## src/rtl/edge_pkg.sv

```systemverilog
// Shared types and constants for the shift data feeder: FSM state encoding,
// word/column geometry and default parameter widths.
package edge_pkg;

    typedef enum logic [2:0] {
        ST_IDLE,
        ST_CHECK,
        ST_REQ,
        ST_PUSH,
        ST_ADV,
        ST_FIN
    } state_t;

    localparam int BYTES_PER_WORD = 4;
    localparam int WORDS_PER_COL  = 3;
    localparam int ADDR_W_DEF     = 32;
    localparam int DIM_W_DEF      = 12;

endpackage

```

## src/rtl/shift_data_feeder_if.sv

```systemverilog
// Memory read port plus push stream of the shift data feeder.
// Optional row_start strobe when SHIFT_FEEDER_ROW_MARK_EN is defined.
interface shift_data_feeder_if
    import edge_pkg::*;
#(
    parameter int ADDR_W = ADDR_W_DEF
);
    logic              mem_req;
    logic [ADDR_W-1:0] mem_addr;
    logic              mem_ack;
    logic [31:0]       mem_rdata;
    logic              write_en;
    logic [31:0]       data_in;
    logic              window_valid;
`ifdef SHIFT_FEEDER_ROW_MARK_EN
    logic              row_start;

    modport master (
        output mem_req, mem_addr, write_en, data_in, window_valid, row_start,
        input  mem_ack, mem_rdata
    );
    modport slave (
        input  mem_req, mem_addr, write_en, data_in, window_valid, row_start,
        output mem_ack, mem_rdata
    );
`else
    modport master (
        output mem_req, mem_addr, write_en, data_in, window_valid,
        input  mem_ack, mem_rdata
    );
    modport slave (
        input  mem_req, mem_addr, write_en, data_in, window_valid,
        output mem_ack, mem_rdata
    );
`endif
endinterface

```

## src/rtl/feeder_addr_gen.sv

```systemverilog
// Row/column/word counters and incremental read address for the feeder.
// first_push output exists only when SHIFT_FEEDER_ROW_MARK_EN is defined.
module feeder_addr_gen
    import edge_pkg::*;
#(
    parameter int ADDR_W = ADDR_W_DEF,
    parameter int DIM_W  = DIM_W_DEF
) (
    input  logic              clk,
    input  logic              rst_n,
    input  logic              init,
    input  logic              step_k,
    input  logic              next_col,
    input  logic              next_row,
    input  logic [ADDR_W-1:0] base_addr,
    input  logic [DIM_W-1:0]  width_words,
    input  logic [DIM_W-1:0]  height,
    output logic [ADDR_W-1:0] addr,
    output logic              k_last,
    output logic              c_zero,
    output logic              last_col,
    output logic              last_row
`ifdef SHIFT_FEEDER_ROW_MARK_EN
    ,
    output logic              first_push
`endif
);
    localparam logic [ADDR_W-1:0] WORD_BYTES = ADDR_W'(BYTES_PER_WORD);
    localparam int                WORD_SHIFT = $clog2(BYTES_PER_WORD);

    logic [DIM_W-1:0]  r_q, r_d, c_q, c_d;
    logic [1:0]        k_q, k_d;
    logic [ADDR_W-1:0] stride_q, stride_d, row_base_q, row_base_d;
    logic [ADDR_W-1:0] col_addr_q, col_addr_d, addr_q, addr_d;

    // addr_q tracks row_base + c*4 + k*stride using only adds
    always_comb begin
        r_d        = r_q;
        c_d        = c_q;
        k_d        = k_q;
        stride_d   = stride_q;
        row_base_d = row_base_q;
        col_addr_d = col_addr_q;
        addr_d     = addr_q;
        if (init) begin
            r_d        = DIM_W'(1);
            c_d        = '0;
            k_d        = '0;
            stride_d   = ADDR_W'(width_words) << WORD_SHIFT;
            row_base_d = base_addr;
            col_addr_d = base_addr;
            addr_d     = base_addr;
        end else if (step_k) begin
            k_d    = k_q + 2'd1;
            addr_d = addr_q + stride_q;
        end else if (next_col) begin
            c_d        = c_q + DIM_W'(1);
            k_d        = '0;
            col_addr_d = col_addr_q + WORD_BYTES;
            addr_d     = col_addr_q + WORD_BYTES;
        end else if (next_row) begin
            r_d        = r_q + DIM_W'(1);
            c_d        = '0;
            k_d        = '0;
            row_base_d = row_base_q + stride_q;
            col_addr_d = row_base_q + stride_q;
            addr_d     = row_base_q + stride_q;
        end
    end

    always_ff @(posedge clk or negedge rst_n) begin
        if (!rst_n) begin
            r_q        <= '0;
            c_q        <= '0;
            k_q        <= '0;
            stride_q   <= '0;
            row_base_q <= '0;
            col_addr_q <= '0;
            addr_q     <= '0;
        end else begin
            r_q        <= r_d;
            c_q        <= c_d;
            k_q        <= k_d;
            stride_q   <= stride_d;
            row_base_q <= row_base_d;
            col_addr_q <= col_addr_d;
            addr_q     <= addr_d;
        end
    end

    assign addr     = addr_q;
    assign k_last   = (k_q == 2'(WORDS_PER_COL - 1));
    assign c_zero   = (c_q == '0);
    assign last_col = (c_q == width_words - DIM_W'(1));
    assign last_row = (r_q == height - DIM_W'(2));
`ifdef SHIFT_FEEDER_ROW_MARK_EN
    assign first_push = (k_q == '0) && (c_q == '0);
`endif

endmodule

```

## src/rtl/shift_data_feeder.sv

```systemverilog
// Raster-order 3-row word fetcher feeding the shift data path.
// SHIFT_FEEDER_ROW_MARK_EN adds a row_start strobe on the first push of each centre row.
//
// state | meaning
// IDLE  | waiting for start, operands latched on start
// CHECK | reject degenerate frames, initialise counters
// REQ   | mem_req held until mem_ack, read word captured
// PUSH  | captured word driven with write_en
// ADV   | window_valid if c>=1, step column/row or finish
// FIN   | done pulse
module shift_data_feeder
    import edge_pkg::*;
#(
    parameter int ADDR_W = ADDR_W_DEF,
    parameter int DIM_W  = DIM_W_DEF
) (
    input  logic                clk,
    input  logic                rst_n,
    input  logic                start,
    input  logic [ADDR_W-1:0]   base_addr,
    input  logic [DIM_W-1:0]    width_words,
    input  logic [DIM_W-1:0]    height,
    shift_data_feeder_if.master bus,
    output logic                busy,
    output logic                done
);
    state_t            state_q, state_d;
    logic [ADDR_W-1:0] base_q, base_d;
    logic [DIM_W-1:0]  width_q, width_d, height_q, height_d;
    logic [31:0]       data_q, data_d;
    logic              mem_req_q, mem_req_d, write_en_q, write_en_d;
    logic              window_valid_q, window_valid_d, busy_q, busy_d, done_q, done_d;
    logic              init, step_k, next_col, next_row;
    logic              k_last, c_zero, last_col, last_row;
    logic [ADDR_W-1:0] addr;
`ifdef SHIFT_FEEDER_ROW_MARK_EN
    logic              first_push, row_start_q, row_start_d;
`endif

    feeder_addr_gen #(.ADDR_W(ADDR_W), .DIM_W(DIM_W)) u_addr_gen (
        .clk        (clk),
        .rst_n      (rst_n),
        .init       (init),
        .step_k     (step_k),
        .next_col   (next_col),
        .next_row   (next_row),
        .base_addr  (base_q),
        .width_words(width_q),
        .height     (height_q),
        .addr       (addr),
        .k_last     (k_last),
        .c_zero     (c_zero),
        .last_col   (last_col),
        .last_row   (last_row)
`ifdef SHIFT_FEEDER_ROW_MARK_EN
        ,
        .first_push (first_push)
`endif
    );

    always_comb begin
        state_d        = state_q;
        base_d         = base_q;
        width_d        = width_q;
        height_d       = height_q;
        data_d         = data_q;
        write_en_d     = 1'b0;
        window_valid_d = 1'b0;
        init           = 1'b0;
        step_k         = 1'b0;
        next_col       = 1'b0;
        next_row       = 1'b0;
        case (state_q)
            ST_IDLE: if (start) begin
                base_d   = base_addr;
                width_d  = width_words;
                height_d = height;
                state_d  = ST_CHECK;
            end
            ST_CHECK: begin
                if (width_q == '0 || height_q < DIM_W'(WORDS_PER_COL)) begin
                    state_d = ST_FIN;
                end else begin
                    init    = 1'b1;
                    state_d = ST_REQ;
                end
            end
            ST_REQ: if (bus.mem_ack) begin
                data_d     = bus.mem_rdata;
                write_en_d = 1'b1;
                state_d    = ST_PUSH;
            end
            ST_PUSH: begin
                if (k_last) begin
                    window_valid_d = !c_zero;
                    state_d        = ST_ADV;
                end else begin
                    step_k  = 1'b1;
                    state_d = ST_REQ;
                end
            end
            ST_ADV: begin
                if (!last_col) begin
                    next_col = 1'b1;
                    state_d  = ST_REQ;
                end else if (!last_row) begin
                    next_row = 1'b1;
                    state_d  = ST_REQ;
                end else begin
                    state_d = ST_FIN;
                end
            end
            ST_FIN:  state_d = ST_IDLE;
            default: state_d = ST_IDLE;
        endcase
        // outputs are registered images of the state being entered
        mem_req_d = (state_d == ST_REQ);
        busy_d    = (state_d != ST_IDLE) && (state_d != ST_FIN);
        done_d    = (state_d == ST_FIN);
`ifdef SHIFT_FEEDER_ROW_MARK_EN
        row_start_d = write_en_d && first_push;
`endif
    end

    always_ff @(posedge clk or negedge rst_n) begin
        if (!rst_n) begin
            state_q        <= ST_IDLE;
            base_q         <= '0;
            width_q        <= '0;
            height_q       <= '0;
            data_q         <= '0;
            mem_req_q      <= 1'b0;
            write_en_q     <= 1'b0;
            window_valid_q <= 1'b0;
            busy_q         <= 1'b0;
            done_q         <= 1'b0;
`ifdef SHIFT_FEEDER_ROW_MARK_EN
            row_start_q    <= 1'b0;
`endif
        end else begin
            state_q        <= state_d;
            base_q         <= base_d;
            width_q        <= width_d;
            height_q       <= height_d;
            data_q         <= data_d;
            mem_req_q      <= mem_req_d;
            write_en_q     <= write_en_d;
            window_valid_q <= window_valid_d;
            busy_q         <= busy_d;
            done_q         <= done_d;
`ifdef SHIFT_FEEDER_ROW_MARK_EN
            row_start_q    <= row_start_d;
`endif
        end
    end

    assign bus.mem_req      = mem_req_q;
    assign bus.mem_addr     = addr;
    assign bus.write_en     = write_en_q;
    assign bus.data_in      = data_q;
    assign bus.window_valid = window_valid_q;
`ifdef SHIFT_FEEDER_ROW_MARK_EN
    assign bus.row_start    = row_start_q;
`endif
    assign busy = busy_q;
    assign done = done_q;

endmodule

```

## src/flat_wrapper.sv

```systemverilog
// flat-port wrapper written by rule: the top's interface ports become plain ports
module shift_data_feeder_flat import edge_pkg::*;
#(
    parameter int ADDR_W = ADDR_W_DEF,
    parameter int DIM_W  = DIM_W_DEF
)
  (clk, rst_n, start, base_addr, width_words, height, busy, done, bus_mem_req, bus_mem_addr, bus_write_en, bus_data_in, bus_window_valid, bus_mem_ack, bus_mem_rdata);
  shift_data_feeder_if #(.ADDR_W(ADDR_W)) bus_i ();
  input  logic clk;
  input  logic rst_n;
  input  logic start;
  input  logic [ADDR_W-1:0] base_addr;
  input  logic [DIM_W-1:0] width_words;
  input  logic [DIM_W-1:0] height;
  output logic busy;
  output logic done;
  output wire logic [$bits(bus_i.mem_req)-1:0] bus_mem_req;
  output wire logic [$bits(bus_i.mem_addr)-1:0] bus_mem_addr;
  output wire logic [$bits(bus_i.write_en)-1:0] bus_write_en;
  output wire logic [$bits(bus_i.data_in)-1:0] bus_data_in;
  output wire logic [$bits(bus_i.window_valid)-1:0] bus_window_valid;
  input wire logic [$bits(bus_i.mem_ack)-1:0] bus_mem_ack;
  input wire logic [$bits(bus_i.mem_rdata)-1:0] bus_mem_rdata;
  assign bus_mem_req = bus_i.mem_req;
  assign bus_mem_addr = bus_i.mem_addr;
  assign bus_write_en = bus_i.write_en;
  assign bus_data_in = bus_i.data_in;
  assign bus_window_valid = bus_i.window_valid;
  assign bus_i.mem_ack = bus_mem_ack;
  assign bus_i.mem_rdata = bus_mem_rdata;
  shift_data_feeder #(.ADDR_W(ADDR_W), .DIM_W(DIM_W)) u_core (.clk(clk), .rst_n(rst_n), .start(start), .base_addr(base_addr), .width_words(width_words), .height(height), .bus(bus_i), .busy(busy), .done(done));
endmodule
```

## config.mk

```make
export PLATFORM = asap7
export DESIGN_NAME = shift_data_feeder_flat
export DESIGN_NICKNAME = d
export VERILOG_FILES = /design/src/rtl/edge_pkg.sv /design/src/rtl/shift_data_feeder_if.sv /design/src/rtl/feeder_addr_gen.sv /design/src/rtl/shift_data_feeder.sv /design/src/flat_wrapper.sv
export SDC_FILE = /design/constraint.sdc
export NUM_CORES = 1
export LEC_CHECK = 0
export BUFFER_PORTS_ARGS = -buffer_cell BUFx2_ASAP7_75t_R
export CORE_ASPECT_RATIO = 1.2
export CORE_MARGIN = 1.2
export CORE_UTILIZATION = 60
export CORNER = BC
export CTS_BUF_LIST = BUFx16f_ASAP7_75t_R
export DETAILED_ROUTE_END_ITERATION = 16
export GPL_TIMING_DRIVEN = 0
export MAX_ROUTING_LAYER = M5
export PLACE_DENSITY = 0.87
export SLEW_MARGIN = 20
export SYNTH_ARGS = -nofsm -noshare
export SYNTH_HDL_FRONTEND = slang
export SYNTH_HIERARCHICAL = 1
export SYNTH_MINIMUM_KEEP_SIZE = 0
export SYNTH_SLANG_ARGS = --single-unit
```

## constraint.sdc

```tcl
# times in ps, capacitances in fF
create_clock -name clk -period 562 [get_ports clk]
set_input_delay 112.4 -clock clk [delete_from_list [all_inputs] [get_ports clk]]
set_output_delay 112.4 -clock clk [all_outputs]
set_load 3 [all_outputs]
```

==> key figures, run 1 <==
Floorplanning
  • Core area: 366 µm²
  • Num rows: 77
  • Full die area: 473 µm²
  • Die Ht: 23.6 µm
  • Chip width: 20.1 µm
  • IO Count: 161
  • Initial Utilization: 61.3%

Synthesis
  • Most common flop cell mapped by yosys: DFFASRHQNx1
  • Synth warn: 34
  • Seq/Total Area, Yosys: 38.9%
  • Mapped Cells: 1633
  • Register bit total from synthesis: 230
  • Share of flip-flops with an asynchronous set or reset: 100%
  • Cell variety after synth: 47
  • Mapped Area: 224 µm²
  • Mean Syn Cell Area: 0.137 µm²

Routing
  • WL final: 5.73 mm
  • Via count: 17500
  • Routed Antenna Nets: 0
  • Initial DRT Pass Iterations: 4
  • DRC marker count from the first detailed-route iteration: 516
  • Wire length per cell: 2.60 µm
  • DR DRC count: 0
  • DR vias/cell: 7.97

Critical path
  • Critical Path RT: 603 ps
  • R2R cell count: 20
  • R2r setup slk: 16 ps
  • CP Launch Type: register
  • Arrival time worst endpoint: 586 ps
  • Crit-path max FO: 10
  • Crit. End Element: register
  • Worst Setup SP: u_core/width_q[2]
  • FF-to-FF Start: u_core/width_q[2]
  • Critical path class: reg -> reg
  • Crit Reg-Reg Endpoint: u_core/u_addr_gen/c_q[11]
  • Worst setup path end: u_core/u_addr_gen/c_q[11]

Clock tree
  • Clock Root Buffer: BUFx16f
  • CTS tree: done
  • CTS Buffer Depth: 3
  • H-tree depth: 1
  • Hold-fix buffers, CTS: 0
  • Clock-pin transition on the worst setup and hold timing paths: 14 ps
  • Later-pin clock latency in the skew report: 57 ps
  • TritonCTS sink count: 230
  • Num CTS Buffers: 14

Place
  • Final RePlAce weighted congestion: 0.707
  • Post-DP HPWL: 4.32 mm
  • Port Buffers: 160

Final layout
  • Share of layout cells above drive strength 1: 36.9%
  • Area growth syn-to-layout: 15.0%
  • Nets: 2134
  • Layout Utilization: 70.5%
  • Diode count: 0
  • Register area: 87.2 µm²
  • Fillers: 1899
  • Footprint of the multi-input gates: 120 µm²

Timing
  • Setup violators final: 0
  • Worst relative slew slack: 46.3%
  • WHS: 38.3 ps
  • Final TNS setup: 0 ps
  • Pins Over Slew Limit: 0
  • Post-Route Skew: 6.29 ps
  • Hold Violations, Final: 0
  • Worst Tran Pin Value: 172 ps
  • Fin crit share: 97.1%
  • Clock period minus worst slack: 546 ps
  • Max frequency: 1.83 GHz
  • RSZ-0062 raised after global routing: no

Min path
  • Hold Crit Class: reg -> reg

Power
  • Power, Total: 4.36 mW
  • Clock power share: 11.6%
  • PwrDens: 16900 nW/µm²
  • VDD IR-drop max: 5.30 mV
  • Static Leak: 139 nW
  • Switch share: 42.1%
  • Logic gate share of total power: 60.4%
  • Reported net switching power: 1.83 mW
  • Sequential fraction of design power: 28.0%
  • Int Power: 2.52 mW

Global routing
  • GRT overflow: 0
  • Vias in the first global route: 15600
  • GRT Resource Usage Total: 18.5%
  • First-pass GRT wire length: 8.62 mm
  • Largest net degree at the start of global routing: 82

Status
  • Outcome: complete, no violations

Flow run
  • Max_cap viols: 0
==> area by class of cell <==
cell class / instances / share of cell area [%]
Clock buffer: 15 / 1.86
Sequential cell: 230 / 33.8
Timing Repair Buffer: 163 / 4.83
Multi-Input combinational cell: 1105 / 46.3
Tap cell: 154 / 1.74
Inverter: 189 / 3.23
Buffer: 107 / 3.59
Tie cell: 230 / 3.90
Clock inverter: 9 / 0.706
==> worst min path at each step <==
stage | startpoint | endpoint | slack (ps) | depth (start not counted)
2_1_floorplan | u_core/u_addr_gen/row_base_q[0] | u_core/u_addr_gen/row_base_q[0] | 37 | 1
3_3_place_gp | u_core/u_addr_gen/row_base_q[0] | u_core/u_addr_gen/row_base_q[0] | 38 | 1
3_5_place_dp | u_core/u_addr_gen/row_base_q[0] | u_core/u_addr_gen/row_base_q[0] | 38 | 1
4_1_cts | u_core/u_addr_gen/row_base_q[0] | u_core/u_addr_gen/row_base_q[0] | 38 | 1
5_1_grt | u_core/u_addr_gen/row_base_q[1] | u_core/u_addr_gen/row_base_q[1] | 39 | 1
6_report | u_core/u_addr_gen/row_base_q[1] | u_core/u_addr_gen/row_base_q[1] | 38 | 1
==> metal layers <==
metal  GRT usage (%)  vias to the layer above  wire [µm]
M7                 -                        -          0
M6                 -                        0          0
M5              1.96                        0        129
M4              3.03                      141        822
M3              31.5                     1683       2980
M2              32.3                     9575       1800
M1                 -                     6141          -
==> placed cells by master, fill, tap and decap left out, types with 61 or more instances in the layout <==
cell type	instances
AO21x1	145
INVx1	185
TIEHIx1	230
NAND2x1	76
DFFASRHQNx1	230
AND2x2	99
OR2x2	61
XNOR2x2	65
NOR2x1	80
OR3x1	84
BUFx2	240
==> cells in the mapped netlist (all sizes together) (56+ instances only) <==
| master | count | area, µm² |
|---|---|---|
| OA21 | 56 | 5.72 |
| NOR2 | 80 | 7.00 |
| NAND2 | 76 | 6.65 |
| AO21 | 177 | 16.0 |
| BUF | 107 | 9.26 |
| OR3 | 84 | 7.35 |
| INV | 189 | 8.31 |
| OR2 | 61 | 5.34 |
| OA211 | 56 | 6.53 |
| DFFASRHQN | 230 | 87.2 |
| XNOR2 | 66 | 10.6 |
| AND2 | 99 | 8.66 |
==> critical path, stage by stage, from the launching register on <==
cell         delay, ps
DFFASRHQNx1         43
INVx1               19
OR4x1               36
OR2x2               26
OR5x1               45
OR3x1               26
NAND3x1             16
OAI21x1             10
AO21x1              15
OA211x2             29
OR3x1               21
INVx1               10
OR3x1               12
BUFx2               25
OAI21x1             18
OR5x1               39
OR5x1               44
OR3x1               30
OR2x2               22
XOR2x2              24
AND2x2              14
==> power groups by stage <==
stage	clock network, mW	logic [mW]	registers, mW
after global placement	0	2.55	1.23
final	0.507	2.63	1.22
after floorplan	0	2.19	1.20
after global routing	0.523	2.70	1.23
after detailed placement	0	2.59	1.23
after CTS	0.505	2.60	1.22
==> state kept, by name (all words and copies together), names as in the netlist, 2 cells and up <==
| signal | count |
|---|---|
| u_core/u_addr_gen/c_q | 12 |
| u_core/base_q | 32 |
| u_core/height_q | 12 |
| u_core/u_addr_gen/col_addr_q | 32 |
| u_core/bus.data_in | 32 |
| u_core/u_addr_gen/r_q | 12 |
| u_core/state_q | 3 |
| u_core/u_addr_gen/addr | 32 |
| u_core/u_addr_gen/row_base_q | 32 |
| u_core/width_q | 12 |
| u_core/u_addr_gen/stride_q | 12 |
| u_core/u_addr_gen/k_q | 2 |
==> cells by family after synthesis <==
logic type | synth area share (%)
adder cells (fa/ha/maj) | 1.06
AO/OA/AOI/OAI | 23.6
other | 0.0390
flip-flops | 38.9
XOR/XNOR | 7.37
AND/OR/NAND/NOR | 21.2
buffers and inverters | 7.83
==> what timing repair did <==
item,CTS,global route
setup buffers,0,1
gates resized for setup,0,2
setup endpoints to repair,0,1
hold endpoints to repair,0,0
==> stage by stage <==
stage / cells / area (µm²) / worst slack (ps)
after global placement: 2175 / 251 / 14.7
after floorplan: 1861 / 234 / 50.4
after detailed placement: 2177 / 251 / 9.49
after CTS: 2201 / 258 / 6.68
final: 2202 / 258 / 16.5
after global routing: 2202 / 258 / 7.69
No activity file was read; power rests on OpenSTA's default activity.
==> run 2: changes to the inputs <==
Settings changed: CELL_PAD_IN_SITES_DETAIL_PLACEMENT set to 1, CELL_PAD_IN_SITES_GLOBAL_PLACEMENT set to 1, CORE_UTILIZATION 60 to 40, PLACE_DENSITY 0.87 to 0.75, SKIP_LAST_GASP set to 1.
==> run 2 against run 1 <==
  * Worst hold slack gained 0.097 ps
  * Sequential share of layout area shrank 0.11 points
  * Sequential power hardly changed
  * Maximum frequency up 0.15%
  * Critical path depth did not move
  * Clock power down 2%
  * Global-route usage decreased by 4.0 points
  * Clock skew rose by 0.47 ps
  * Worst setup slack gained 0.84 ps
  * Total power up 0.15%
  * Combinational power is essentially flat
  * Largest power group unchanged
  * Highest routed layer unchanged
==> key figures, run 2 (synthesized netlist as in run 1, its figures left out) <==
Status
  • Outcome: complete, no violations

Power
  • VDD IR-drop max: 6.42 mV (+21%)
  • PwrDens: 16900 nW/µm² (-0.17%)
  • Logic gate share of total power: 60.6% (+0.2 points)
  • Sequential fraction of design power: 28.0% (about the same)
  • Power, Total: 4.36 mW (+0.15%)
  • Switch share: 42.2% (+0.14 points)
  • Clock power share: 11.4% (-0.2 points)
  • Int Power: 2.52 mW (about the same)
  • Reported net switching power: 1.84 mW (+0.49%)
  • Static Leak: 140 nW (+0.26%)

Critical path
  • Crit Reg-Reg Endpoint: u_core/u_addr_gen/c_q[11]
  • WP depth: 20 (unchanged)
  • Critical path class: reg -> reg
  • Crit-path max FO: 10 (unchanged)
  • Critical Path RT: 601 ps (about the same)
  • Slowest CP cell: OR5x1
  • FF-to-FF Start: u_core/width_q[2]
  • Worst Setup SP: u_core/width_q[2]
  • Crit. End Element: register
  • Worst setup path end: u_core/u_addr_gen/c_q[11]
  • Arrival time worst endpoint: 584 ps (-2 ps)
  • Critical Path, Cell by Cell: INVx1 -> OR4x1 -> OR2x2 -> OR5x1 -> OR3x1 -> NAND3x1 -> OAI21x1 -> AO21x1 -> OA211x2 -> OR3x1 -> INVx1 -> OR3x1 -> BUFx2 -> OAI21x1 -> OR5x1 -> OR5x1 -> OR3x1 -> OR2x2 -> XOR2x2 -> AND2x2
  • R2R cell count: 20 (unchanged)
  • CP Launch Type: register
  • Cell family with most CP delay: simple AND/OR/NAND/NOR gates
  • Critical Path Max Stage Delay: 45 ps (about the same)
  • R2r setup slk: 17 ps (about the same)
  • Worst Path Buf+Inv: 3 (unchanged)
  • Most frequent CP cell: OR3x1

Routing
  • M2 Routed Length: 2.46 mm (+37%)
  • M4 WL post-DR: 592 µm (-28%)
  • Wire length per cell: 2.91 µm (+12%)
  • DR DRC count: 0 (unchanged)
  • WL final: 6.51 mm (+14%)
  • Wire length on M3: 3.32 mm (+12%)
  • Initial DRT Pass Iterations: 4 (unchanged)
  • DR vias/cell: 7.69 (-3.5%)
  • DRC marker count from the first detailed-route iteration: 414 (-20%)
  • Via count: 17200 (-1.8%)
  • Routed Antenna Nets: 0 (unchanged)

Floorplanning
  • Num rows: 95 (+23%)
  • Initial Utilization: 40.6% (-21 points)
  • Full die area: 681 µm² (+44%)
  • Core area: 553 µm² (+51%)
  • Die Ht: 28.3 µm (+20%)
  • Chip width: 24.0 µm (+20%)
  • IO Count: 161 (unchanged)

Global routing
  • GRT Resource Usage Total: 14.5% (-4.0 points)
  • First-pass GRT wire length: 9.50 mm (+10%)
  • Vias in the first global route: 15700 (+0.52%)
  • GRT overflow: 0 (unchanged)
  • Largest net degree at the start of global routing: 71 (-13%)

Clock tree
  • Clock Root Buffer: BUFx16f
  • Later-pin clock latency in the skew report: 56 ps (about the same)
  • Clock-pin transition on the worst setup and hold timing paths: 15 ps (about the same)
  • Num CTS Buffers: 15 (+1)
  • CTS Buffer Depth: 3 (unchanged)
  • TritonCTS sink count: 230 (unchanged)
  • H-tree depth: 1 (unchanged)
  • CTS tree: done

Place
  • Post-DP HPWL: 5.00 mm (+16%)
  • Final RePlAce weighted congestion: 0.673 (-4.7%)
  • Placement Setup Slack: 8.84 ps (-0.656 ps)
  • Placed cell areas: 253 µm² (+0.55%)
  • Port Buffers: 160 (unchanged)

Timing
  • Worst Tran Pin Value: 235 ps (+63.0 ps)
  • Max frequency: 1.84 GHz (+0.15%)
  • Setup violators final: 0 (unchanged)
  • Pins Over Slew Limit: 0 (unchanged)
  • Clock period minus worst slack: 545 ps (-0.842 ps)
  • Worst relative slew slack: 26.6% (-20 points)
  • Final TNS setup: 0 ps (unchanged)
  • Fin crit share: 96.9% (-0.15 points)
  • Post-Route Skew: 6.76 ps (+0.472 ps)
  • Final setup margin: 17.3 ps (+0.842 ps)
  • Hold Violations, Final: 0 (unchanged)
  • RSZ-0062 raised after global routing: no

Min path
  • Hold Crit Class: reg -> reg

Final layout
  • Diode count: 0 (unchanged)
  • Area growth syn-to-layout: 15.3%
  • Cell area after layout: 259 µm² (+0.32%)
  • Share of layout cells above drive strength 1: 37.0% (+0.044 points)
  • Nets: 2138 (+0.19%)
  • Most frequent cells in the layout: BUFx2 (240), DFFASRHQNx1 (230), TIEHIx1 (230)
  • Fillers: 3635 (+91%)
  • Layout Utilization: 46.8% (-24 points)
  • Most common cell after layout, fill and taps aside: BUFx2

Flow run
  • Max_cap viols: 0 (unchanged)
==> run 2: cell count changes in the layout (fill, tap and decap cells not counted), moves of 2 or more <==
cell and change:
INVx5 -2, CKINVDCx6p67 -4, BUFx3 +2, INVx2 +3
==> run 2: what timing repair did <==
| item | in CTS | in global routing |
|---|---|---|
| hold buffers | 0 | 0 |
| endpoints found under the setup margin | 0 | 1 |
| setup buffers | 0 | 3 |
| resized for setup | 0 | 2 |
==> run 2: power groups by stage <==
stage | clock network (mW) | registers, mW | logic, mW
floorplan | 0 | 1.20 | 2.19
global placement | 0 | 1.24 | 2.59
detailed placement | 0 | 1.23 | 2.63
CTS | 0.499 | 1.22 | 2.64
global route | 0.518 | 1.24 | 2.74
finish | 0.498 | 1.22 | 2.64
==> run 2: per-stage QoR <==
| step | std cells | hold slack (ps) |
|---|---|---|
| after floorplan | 1861 | 36.9 |
| after global placement | 2211 | 37.8 |
| after detailed placement | 2214 | 38.3 |
| after CTS | 2238 | 38.5 |
| after global routing | 2241 | 39.7 |
| final | 2241 | 38.4 |
==> run 2: how the worst min path moves through the flow <==
stage                                               start                         endpoint  slack (ps)  cells after the start
final                     u_core/u_addr_gen/row_base_q[1]  u_core/u_addr_gen/row_base_q[1]          38                      1
after global routing      u_core/u_addr_gen/row_base_q[1]  u_core/u_addr_gen/row_base_q[1]          40                      1
after CTS                 u_core/u_addr_gen/row_base_q[1]  u_core/u_addr_gen/row_base_q[1]          38                      1
after detailed placement  u_core/u_addr_gen/row_base_q[1]  u_core/u_addr_gen/row_base_q[1]          38                      1
after global placement    u_core/u_addr_gen/row_base_q[1]  u_core/u_addr_gen/row_base_q[1]          38                      1
after floorplan           u_core/u_addr_gen/row_base_q[0]  u_core/u_addr_gen/row_base_q[0]          37                      1
==> run 2: area by class of cell <==
class / instances / area, µm² / area share (%)
inverter: 189 / 8.34 / 3.22
clock inverter: 9 / 1.09 / 0.422
clock buffer: 15 / 4.81 / 1.86
buffer: 107 / 9.26 / 3.58
tie: 230 / 10.1 / 3.89
tap: 190 / 5.54 / 2.14
sequential: 230 / 87.2 / 33.7
timing repair buffer: 166 / 13.0 / 5.01
multi-input combinational: 1105 / 120 / 46.2
==> run 2: per-layer routing <==
layer	global-route usage (%)	vias to the layer above	part of all wire [%]
M1	-	6148	-
M2	25.5	10000	38
M3	24.3	969	51
M4	2.50	96	9.1
M5	1.69	0	2.0
M6	-	0	0
M7	-	-	0
